===== config.mk =====
export PLATFORM = asap7
export DESIGN_NAME = status_stack_register_flat
export DESIGN_NICKNAME = d
export VERILOG_FILES = /design/src/rtl/status_stack_register_if.sv /design/src/rtl/status_stack_register.sv /design/src/flat_wrapper.sv
export SDC_FILE = /design/constraint.sdc
export NUM_CORES = 1
export LEC_CHECK = 0
export BUFFER_PORTS_ARGS = -buffer_cell BUFx2_ASAP7_75t_R
export CORE_ASPECT_RATIO = 1.25
export CORE_MARGIN = 2
export CORE_UTILIZATION = 55
export CORNER = TC
export CTS_CLUSTER_SIZE = 25
export DETAILED_ROUTE_END_ITERATION = 10
export PLACE_DENSITY = 0.78
export SETUP_SLACK_MARGIN = 2.0
export SLEW_MARGIN = 10
export SYNTH_ARGS = -nofsm -noshare
export SYNTH_HDL_FRONTEND = slang
export SYNTH_SLANG_ARGS = --single-unit

===== constraint.sdc =====
# times in ps, capacitances in fF
create_clock -name clk_i -period 440 [get_ports clk_i]
set_input_delay 88 -clock clk_i [delete_from_list [all_inputs] [get_ports clk_i]]
set_output_delay 88 -clock clk_i [all_outputs]
set_load 5 [all_outputs]

===== src/rtl/status_stack_register_if.sv =====
// Control and status bundle of the processor status register.
// The control FSM/interrupt controller drive master; the PSR is the slave.
interface status_stack_register_if #(
  parameter int unsigned WORD  = 16,
  parameter int unsigned FLAGS = 4,
  parameter int unsigned PLVLS = 8,
  parameter int unsigned DEPTH = 4
);
  localparam int unsigned PW   = $clog2(PLVLS);
  localparam int unsigned CEXW = WORD - FLAGS - 2 - 2 * PW;
  localparam int unsigned DW   = $clog2(DEPTH + 1);

  logic [WORD/8-1:0] wrEn_i;
  logic [WORD-1:0]   data_i;
  logic [FLAGS-1:0]  wrFlags_i;
  logic [FLAGS-1:0]  flags_i;
  logic              clrSlp_i;
  logic              push_i;
  logic              pop_i;
  logic [PW-1:0]     priv_i;
  logic              cexLoad_i;
  logic [CEXW-1:0]   cexCnt_i;
  logic              cexStep_i;
  logic [WORD-1:0]   data_o;
  logic              ie_o;
  logic              cexActive_o;
  logic [DW-1:0]     depth_o;
  logic              ovf_o;
  logic              udf_o;
  logic              privErr_o;

  modport master (
    output wrEn_i, data_i, wrFlags_i, flags_i, clrSlp_i, push_i, pop_i, priv_i,
    output cexLoad_i, cexCnt_i, cexStep_i,
    input  data_o, ie_o, cexActive_o, depth_o, ovf_o, udf_o, privErr_o
  );

  modport slave (
    input  wrEn_i, data_i, wrFlags_i, flags_i, clrSlp_i, push_i, pop_i, priv_i,
    input  cexLoad_i, cexCnt_i, cexStep_i,
    output data_o, ie_o, cexActive_o, depth_o, ovf_o, udf_o, privErr_o
  );
endinterface


===== src/rtl/status_stack_register.sv =====
// Processor status register with a save/restore stack for nested exceptions,
// a CEX down-counter and write-protected privilege fields.
module status_stack_register #(
  parameter int unsigned WORD  = 16,
  parameter int unsigned FLAGS = 4,
  parameter int unsigned PLVLS = 8,
  parameter int unsigned DEPTH = 4
) (
  input logic                   clk_i,
  input logic                   rst_ni,
  status_stack_register_if.slave bus
);
  localparam int unsigned PW      = $clog2(PLVLS);
  localparam int unsigned CEXW    = WORD - FLAGS - 2 - 2 * PW;
  localparam int unsigned DW      = $clog2(DEPTH + 1);
  localparam int unsigned AW      = (DEPTH > 1) ? $clog2(DEPTH) : 1;
  localparam int unsigned SlpBit  = FLAGS;
  localparam int unsigned IeBit   = FLAGS + 1;
  localparam int unsigned CexLsb  = FLAGS + 2;
  localparam int unsigned PrevLsb = CexLsb + CEXW;
  localparam int unsigned CurrLsb = PrevLsb + PW;
  // PREV and CURR together occupy the top 2*PW bits of the word.
  localparam logic [WORD-1:0] PrivMask = {{(2 * PW){1'b1}}, {(WORD - 2 * PW){1'b0}}};
  localparam logic [DW-1:0]   DepthMax = DW'(DEPTH);

  logic [WORD-1:0] word_q, word_d;
  logic [WORD-1:0] src_word, lane_mask, wr_mask;
  logic [WORD-1:0] stack_q [DEPTH];
  logic [DW-1:0]   depth_q, depth_d, top_idx;
  logic [CEXW-1:0] cex_src;
  logic            ovf_q, ovf_d, udf_q, udf_d, priv_err_q, priv_err_d;
  logic            push_ok, curr_zero;

  assign push_ok   = bus.push_i && (depth_q < DepthMax);
  assign top_idx   = depth_q - DW'(1);
  assign curr_zero = (word_q[CurrLsb +: PW] == '0);

  always_comb begin
    lane_mask = '0;
    for (int b = 0; b < int'(WORD); b++) begin
      lane_mask[b] = bus.wrEn_i[b / 8];
    end
  end

  // Privilege bits are only software-writable from the most privileged level.
  assign wr_mask = curr_zero ? lane_mask : (lane_mask & ~PrivMask);

  // Field-level sources; byte lanes override these bit by bit.
  always_comb begin
    src_word = word_q;
    for (int i = 0; i < int'(FLAGS); i++) begin
      if (bus.wrFlags_i[i]) src_word[i] = bus.flags_i[i];
    end
    if (bus.clrSlp_i) src_word[SlpBit] = 1'b0;
    cex_src = word_q[CexLsb +: CEXW];
    if (bus.cexLoad_i) begin
      cex_src = bus.cexCnt_i;
    end else if (bus.cexStep_i && (cex_src != '0)) begin
      cex_src = cex_src - CEXW'(1);
    end
    src_word[CexLsb +: CEXW] = cex_src;
  end

  always_comb begin
    word_d     = word_q;
    depth_d    = depth_q;
    ovf_d      = 1'b0;
    udf_d      = 1'b0;
    priv_err_d = 1'b0;
    if (bus.push_i) begin
      if (push_ok) begin
        depth_d                   = depth_q + DW'(1);
        word_d[CurrLsb +: PW]     = bus.priv_i;
        word_d[PrevLsb +: PW]     = word_q[CurrLsb +: PW];
        word_d[CexLsb +: CEXW]    = '0;
        word_d[IeBit]             = 1'b0;
        word_d[SlpBit]            = 1'b0;
      end else begin
        ovf_d = 1'b1;
      end
    end else if (bus.pop_i) begin
      if (depth_q != '0) begin
        word_d  = stack_q[top_idx[AW-1:0]];
        depth_d = top_idx;
      end else begin
        udf_d = 1'b1;
      end
    end else begin
      word_d     = (src_word & ~wr_mask) | (bus.data_i & wr_mask);
      priv_err_d = !curr_zero && (|(lane_mask & PrivMask));
    end
  end

  always_ff @(posedge clk_i or negedge rst_ni) begin
    if (!rst_ni) begin
      word_q     <= '0;
      depth_q    <= '0;
      ovf_q      <= 1'b0;
      udf_q      <= 1'b0;
      priv_err_q <= 1'b0;
    end else begin
      word_q     <= word_d;
      depth_q    <= depth_d;
      ovf_q      <= ovf_d;
      udf_q      <= udf_d;
      priv_err_q <= priv_err_d;
    end
  end

  // Stack contents need no reset: only entries below depth_q are ever read.
  always_ff @(posedge clk_i) begin
    if (push_ok) stack_q[depth_q[AW-1:0]] <= word_q;
  end

  assign bus.data_o      = word_q;
  assign bus.ie_o        = word_q[IeBit];
  assign bus.cexActive_o = |word_q[CexLsb +: CEXW];
  assign bus.depth_o     = depth_q;
  assign bus.ovf_o       = ovf_q;
  assign bus.udf_o       = udf_q;
  assign bus.privErr_o   = priv_err_q;
endmodule


===== src/flat_wrapper.sv =====
// flat-port wrapper written by rule: the top's interface ports become plain ports
module status_stack_register_flat 
#(
  parameter int unsigned WORD  = 16,
  parameter int unsigned FLAGS = 4,
  parameter int unsigned PLVLS = 8,
  parameter int unsigned DEPTH = 4
)
  (clk_i, rst_ni, bus_wrEn_i, bus_data_i, bus_wrFlags_i, bus_flags_i, bus_clrSlp_i, bus_push_i, bus_pop_i, bus_priv_i, bus_cexLoad_i, bus_cexCnt_i, bus_cexStep_i, bus_data_o, bus_ie_o, bus_cexActive_o, bus_depth_o, bus_ovf_o, bus_udf_o, bus_privErr_o);
  status_stack_register_if #(.WORD(WORD), .FLAGS(FLAGS), .PLVLS(PLVLS), .DEPTH(DEPTH)) bus_i ();
  input logic clk_i;
  input logic rst_ni;
  input wire logic [$bits(bus_i.wrEn_i)-1:0] bus_wrEn_i;
  input wire logic [$bits(bus_i.data_i)-1:0] bus_data_i;
  input wire logic [$bits(bus_i.wrFlags_i)-1:0] bus_wrFlags_i;
  input wire logic [$bits(bus_i.flags_i)-1:0] bus_flags_i;
  input wire logic [$bits(bus_i.clrSlp_i)-1:0] bus_clrSlp_i;
  input wire logic [$bits(bus_i.push_i)-1:0] bus_push_i;
  input wire logic [$bits(bus_i.pop_i)-1:0] bus_pop_i;
  input wire logic [$bits(bus_i.priv_i)-1:0] bus_priv_i;
  input wire logic [$bits(bus_i.cexLoad_i)-1:0] bus_cexLoad_i;
  input wire logic [$bits(bus_i.cexCnt_i)-1:0] bus_cexCnt_i;
  input wire logic [$bits(bus_i.cexStep_i)-1:0] bus_cexStep_i;
  output wire logic [$bits(bus_i.data_o)-1:0] bus_data_o;
  output wire logic [$bits(bus_i.ie_o)-1:0] bus_ie_o;
  output wire logic [$bits(bus_i.cexActive_o)-1:0] bus_cexActive_o;
  output wire logic [$bits(bus_i.depth_o)-1:0] bus_depth_o;
  output wire logic [$bits(bus_i.ovf_o)-1:0] bus_ovf_o;
  output wire logic [$bits(bus_i.udf_o)-1:0] bus_udf_o;
  output wire logic [$bits(bus_i.privErr_o)-1:0] bus_privErr_o;
  assign bus_i.wrEn_i = bus_wrEn_i;
  assign bus_i.data_i = bus_data_i;
  assign bus_i.wrFlags_i = bus_wrFlags_i;
  assign bus_i.flags_i = bus_flags_i;
  assign bus_i.clrSlp_i = bus_clrSlp_i;
  assign bus_i.push_i = bus_push_i;
  assign bus_i.pop_i = bus_pop_i;
  assign bus_i.priv_i = bus_priv_i;
  assign bus_i.cexLoad_i = bus_cexLoad_i;
  assign bus_i.cexCnt_i = bus_cexCnt_i;
  assign bus_i.cexStep_i = bus_cexStep_i;
  assign bus_data_o = bus_i.data_o;
  assign bus_ie_o = bus_i.ie_o;
  assign bus_cexActive_o = bus_i.cexActive_o;
  assign bus_depth_o = bus_i.depth_o;
  assign bus_ovf_o = bus_i.ovf_o;
  assign bus_udf_o = bus_i.udf_o;
  assign bus_privErr_o = bus_i.privErr_o;
  status_stack_register #(.WORD(WORD), .FLAGS(FLAGS), .PLVLS(PLVLS), .DEPTH(DEPTH)) u_core (.clk_i(clk_i), .rst_ni(rst_ni), .bus(bus_i));
endmodule

==> results of run 1 <==
==> layer usage <==
| metal | track usage (%) | part of all wire [%] | up-vias | wire (µm) |
|---|---|---|---|---|
| M7 | 0.154 | 0.14 | - | 2 |
| M6 | 0 | 0 | 2 | 0 |
| M5 | 3.89 | 6.4 | 2 | 91 |
| M4 | 1.68 | 9.2 | 77 | 131 |
| M3 | 16.0 | 51 | 326 | 727 |
| M2 | 15.7 | 33 | 2557 | 464 |
| M1 | - | - | 1818 | - |
==> how the worst min path moves through the flow <==
| stage | startpoint | endpoint | slack, ps | cells after the start |
|---|---|---|---|---|
| 6_report | rst_ni | u_core.bus.data_o[12] | 36 | 1 |
| 5_1_grt | rst_ni | u_core.bus.udf_o | 35 | 1 |
| 4_1_cts | rst_ni | u_core.bus.udf_o | 35 | 1 |
| 3_5_place_dp | u_core.stack_q[3][1] | u_core.stack_q[3][1] | 64 | 2 |
| 3_3_place_gp | u_core.stack_q[3][1] | u_core.stack_q[3][1] | 64 | 2 |
| 2_1_floorplan | u_core.stack_q[3][0] | u_core.stack_q[3][0] | 63 | 2 |
==> cell families (layout without fill, tap and decap cells) <==
kind of cell	Yosys count	in the layout	share of synthesized area [%]
AOI/OAI and AO/OA	168	168	28.0
buffers and inverters	92	142	8.68
DFF	86	86	41.6
other	1	22	0.0673
and+or+nand+nor	159	159	21.7
==> critical path, delay by kind of cell, from the launching register on <==
kind / cells / cell delay (ps)
flops: 1 / 114
buf+inv: 2 / 108
==> layout make-up <==
| cell class | count | area [µm²] |
|---|---|---|
| Timing Repair Buffer | 71 | 5.29 |
| Fill cell | 636 | 42.7 |
| Tie cell | 22 | 0.962 |
| Sequential cell | 86 | 27.0 |
| Multi-Input combinational cell | 327 | 32.3 |
| Tap cell | 88 | 2.57 |
| Inverter | 55 | 2.42 |
| Clock buffer | 16 | 1.60 |
==> state kept, by name, indices dropped and copies added, names as in the netlist <==
name	count
u_core.stack_q	64
u_core.bus.data_o	16
u_core.bus.depth_o	3
u_core.bus.ovf_o	1
u_core.bus.privErr_o	1
u_core.bus.udf_o	1
==> per-stage QoR <==
step | cell area [µm²] | total power (µW) | setup slack [ps] | hold WS [ps]
floorplan | 65.9 | 1080 | 171 | 63.0
global placement | 70.5 | 1140 | 94.7 | 64.4
detailed placement | 70.5 | 1150 | 87.4 | 64.2
CTS | 72.1 | 1280 | 61.0 | 34.7
global route | 72.1 | 1320 | 46.7 | 35.0
finish | 72.1 | 1280 | 58.2 | 35.7
==> power breakdown <==
part           switching (µW)  total (µW)  internal (µW)
Clock                    74.8         135           60.0
Combinational             319         628            310
Sequential               92.0         516            423
Total                     486        1280            793
==> cell usage in the layout, fill, tap and decap left out, types with 2 or more instances in the layout <==
| cell type | Yosys | routed |
|---|---|---|
| NAND2x1 | 84 | 84 |
| OAI21x1 | 6 | 6 |
| AND3x1 | 11 | 11 |
| BUFx4 | 0 | 9 |
| AO22x2 | 3 | 3 |
| OR4x1 | 3 | 3 |
| DFFASRHQNx1 | 22 | 22 |
| OA21x2 | 84 | 84 |
| OA222x2 | 3 | 3 |
| AO21x1 | 25 | 25 |
| NOR2x1 | 9 | 9 |
| AOI21x1 | 8 | 8 |
| AO32x1 | 5 | 5 |
| BUFx3 | 13 | 8 |
| OAI22x1 | 2 | 2 |
| TIEHIx1 | 1 | 22 |
| DFFHQNx1 | 64 | 64 |
| BUFx4f | 1 | 4 |
| OR2x2 | 5 | 5 |
| BUFx2 | 19 | 66 |
| OA211x2 | 26 | 26 |
| AND2x2 | 14 | 14 |
| INVx1 | 54 | 54 |
| AND4x1 | 3 | 3 |
| OR3x1 | 27 | 27 |
==> impl_metrics.json, run 1 <==
{
  "utilization_pct": 62.8,
  "endpoint": "bus_depth_o[1]",
  "cap_violations": 0,
  "worstPathRequired_ps": 352,
  "hold_class": "input pin to async pin",
  "htreeDepth": 3,
  "synth_top_area_cell": "DFFHQNx1",
  "fmax_mhz": 2620,
  "dp.cells": 649,
  "drive_gt1_share_pct": 39.2,
  "routabilityCongestion": 0.607,
  "antenna_cells": 0,
  "worstPathMaxFanout": 18,
  "crit_type": "flip-flop to output port",
  "rr_endpoint": "u_core.bus.depth_o[1]",
  "yosys-top-cells-area": "DFFHQNx1 29%, OA21x2 13%, DFFASRHQNx1 13%",
  "setup-violations-final": 0,
  "synth_top_cell_area_share_pct": 28.7,
  "dp_hpwl_um": 1030,
  "core_um2": 115,
  "skew_ps": 4.02,
  "arrival_ps": 294,
  "insertion_delay_ps": 64,
  "postRouteAntennaNets": 0,
  "io_pins": 64,
  "numPortBuffers": 63,
  "fin_cells": 665,
  "tightestPinTransition_ps": 150,
  "synth_cell_types": 35,
  "p_leak_uw": 0.0540,
  "die-area_um2": 222,
  "numCtsBuffers": 9,
  "drt-initial-drc-count": 163,
  "routed_wl_um": 1420,
  "syn_inst": 506,
  "cts_resized": 0,
  "synth-main-ff-cell": "DFFHQNx1",
  "post-cts-setup-buffers": 0,
  "slew_headroom_pct": 53.1,
  "clkSinkCount": 86,
  "cp-end-kind": "output port",
  "r2r_slack_ps": 97,
  "rr_worst_depth": 5,
  "slowest_stage": "DFFASRHQNx1",
  "post-route-drc-count": 0,
  "grt_pass1_wl_um": 2230,
  "r2r_start": "u_core.bus.depth_o[1]",
  "vias": 4782,
  "die_x_um": 13.7,
  "slew_violations": 0,
  "status": "finished, final reports clean",
  "cts_tree": "built",
  "start_util_pct": 56.6,
  "clockBufferDepth": 2,
  "async_reset_ff_share_pct": 25.6,
  "cts_root_buf": "BUFx4",
  "grt_setup_unrepaired": "false",
  "power_density_nw_per_um2": 17700,
  "yosysWarnings": 1,
  "hold_viol_final": 0,
  "worst_ir_drop_vdd_mv": 4.71,
  "firstDrtPassIters": 4,
  "synth_area_per_cell_um2": 0.128,
  "hold_buffers": 0,
  "grt-ovfl-total": 0,
  "track_usage_pct": 7.71,
  "syn_area_um2": 65.0,
  "fin_nets": 612,
  "synthTopCellsByCount": "84 x NAND2x1, 84 x OA21x2, 64 x DFFHQNx1, 54 x INVx1, 27 x OR3x1",
  "ys_ff_latch": 86,
  "cp_slowest_stage_delay_ps": 114,
  "period_share_pct": 86.8,
  "grt_max_degree": 38,
  "worstSetupStartpointType": "flip-flop",
  "seq_area_frac_synth_pct": 41.6,
  "grt_pass1_vias": 4458,
  "wl_per_cell_um": 2.13,
  "die_y_um": 16.2,
  "finalSetupTns_ps": 0,
  "clk_pin_slew_ps": 25,
  "rows": 44,
  "syn_to_final_growth_pct": 11.0,
  "fin_crit_ps": 382,
  "crit_path_cell_trace": "INVx2, BUFx2",
  "viasPerCell": 7.19,
  "crit_start": "u_core.bus.depth_o[1]"
}
Note: power is estimated with default switching activity, not from simulation.
==> run 2, diff against run 1 <==
--- a/config.mk
+++ b/config.mk
@@ -7,7 +7,7 @@
 export LEC_CHECK = 0
 export BUFFER_PORTS_ARGS = -buffer_cell BUFx2_ASAP7_75t_R
 export CORE_ASPECT_RATIO = 1.25
-export CORE_MARGIN = 2
+export CORE_MARGIN = 1
 export CORE_UTILIZATION = 55
 export CORNER = TC
 export CTS_CLUSTER_SIZE = 25
==> run 2 against run 1 <==
Routed wire length down 8.8%. Combinational power increased by 0.8%. Global-route usage rose by 2.2 points. Count of clock-buffer cells in the layout unchanged. Critical endpoint is now bus_data_o[6]. Design area down 0.10%. Total power fell by 0.38%. Sequential share of layout area is essentially flat.
==> impl_metrics.json, run 2 (synthesis results as in run 1) <==
{
  "post-route-drc-count": 0,
  "post-cts-setup-buffers": 0,
  "grt_pass1_vias": 4515,
  "postRouteAntennaNets": 0,
  "cap_violations": 0,
  "hold_class": "input pin to async pin",
  "firstDrtPassIters": 4,
  "htreeDepth": 3,
  "cts_root_buf": "BUFx4",
  "worstPathRequired_ps": 352,
  "core_um2": 115,
  "p_int_uw": 792,
  "layout_common_cells": "84 x NAND2x1, 84 x OA21x2, 66 x BUFx2",
  "hold_buffers": 0,
  "fin_crit_ps": 321,
  "die-area_um2": 166,
  "slew_violations": 0,
  "power_switching_uw": 482,
  "p_seq_share_pct": 39.8,
  "worst_ir_drop_vdd_mv": 5.25,
  "io_pins": 64,
  "r2r_slack_ps": 142,
  "clkSinkCount": 86,
  "viasPerCell": 7.08,
  "die_y_um": 14.2,
  "finalSetupTns_ps": 0,
  "cp-end-kind": "output port",
  "m2_length_um": 456,
  "p_leak_uw": 0.0539,
  "track_usage_pct": 9.89,
  "fin_nets": 610,
  "clk_pin_slew_ps": 25,
  "start_util_pct": 56.6,
  "routabilityCongestion": 0.576,
  "insertion_delay_ps": 64,
  "grt_max_degree": 56,
  "clockBufferDepth": 2,
  "dp_hpwl_um": 936,
  "largest_register_ffs": 64,
  "worstPathMaxFanout": 7,
  "arrival_ps": 233,
  "m4WireLength_um": 118,
  "combPwrFrac_pct": 49.7,
  "antenna_cells": 0,
  "grt_pass1_wl_um": 2090,
  "status": "finished, final reports clean",
  "syn_to_final_growth_pct": 10.9,
  "m3_length_um": 651,
  "slew_headroom_pct": 51.3,
  "period_share_pct": 73.0,
  "power_density_nw_per_um2": 17700,
  "vias": 4696,
  "p_clk_share_pct": 10.5,
  "cts_resized": 0,
  "switching_share_pct": 37.8,
  "routed_wl_um": 1290,
  "setup-violations-final": 0,
  "numCtsBuffers": 9,
  "fmax_mhz": 3110,
  "r2r_start": "u_core.bus.depth_o[2]",
  "rr_endpoint": "u_core.stack_q[1][1]",
  "die_x_um": 11.7,
  "drt-initial-drc-count": 104,
  "skew_ps": 3.73,
  "numPortBuffers": 63,
  "rows": 44,
  "drive_gt1_share_pct": 39.0,
  "tightestPinTransition_ps": 156,
  "cts_tree": "built",
  "grt-ovfl-total": 0,
  "utilization_pct": 62.7,
  "hold_viol_final": 0,
  "rr_worst_depth": 4,
  "grt_setup_unrepaired": "false",
  "crit_type": "flip-flop to output port",
  "wl_per_cell_um": 1.95,
  "worstSetupStartpointType": "flip-flop"
}
run 2: layer usage:
layer / GRT usage [%] / vias up / part of all wire [%]
M7: 0 / - / 0
M6: 0 / 0 / 0
M5: 3.98 / 0 / 5.1
M4: 2.51 / 69 / 9.1
M3: 20.7 / 291 / 50
M2: 20.9 / 2522 / 35
M1: - / 1814 / -
run 2: worst max path at each step:
stage                               from                   end  slack (ps)  cells after the start
floorplan                     bus_push_i  u_core.stack_q[2][0]         171                      7
global placement               bus_pop_i  u_core.bus.data_o[7]          93                      6
detailed placement             bus_pop_i  u_core.bus.data_o[7]          89                      6
CTS                 u_core.bus.data_o[6]         bus_data_o[6]         120                      2
global route        u_core.bus.data_o[6]       bus_cexActive_o         112                      3
finish              u_core.bus.data_o[6]         bus_data_o[6]         119                      2
run 2: layout make-up:
class	count	area [µm²]
Sequential cell	86	27.0
Tap cell	88	2.57
Timing Repair Buffer	69	5.23
Inverter	55	2.42
Tie cell	22	0.962
Multi-Input combinational cell	327	32.3
Clock buffer	16	1.59
Fill cell	648	42.8
run 2: power by group through the flow:
stage / Clock (µW) / Sequential [µW] / Combinational, µW
3_3_place_gp: 0 / 515 / 627
5_1_grt: 142 / 513 / 664
2_1_floorplan: 0 / 498 / 582
4_1_cts: 134 / 506 / 634
6_report: 134 / 506 / 633
3_5_place_dp: 0 / 516 / 631
run 2: through the flow:
step	cells	hold WS (ps)	worst slack, ps	cell area [µm²]	total power, µW
after floorplan	527	63.0	171	65.9	1080
after global placement	647	64.6	93.0	70.5	1140
after detailed placement	647	64.8	88.6	70.5	1150
after CTS	663	35.6	120	72.1	1270
after global routing	663	32.8	112	72.1	1320
final	663	33.9	119	72.1	1270
run 2: worst max-delay path: stages, from the launching register on:
cell	delay (ps)
DFFASRHQNx1	89
INVx1	42
BUFx2	38
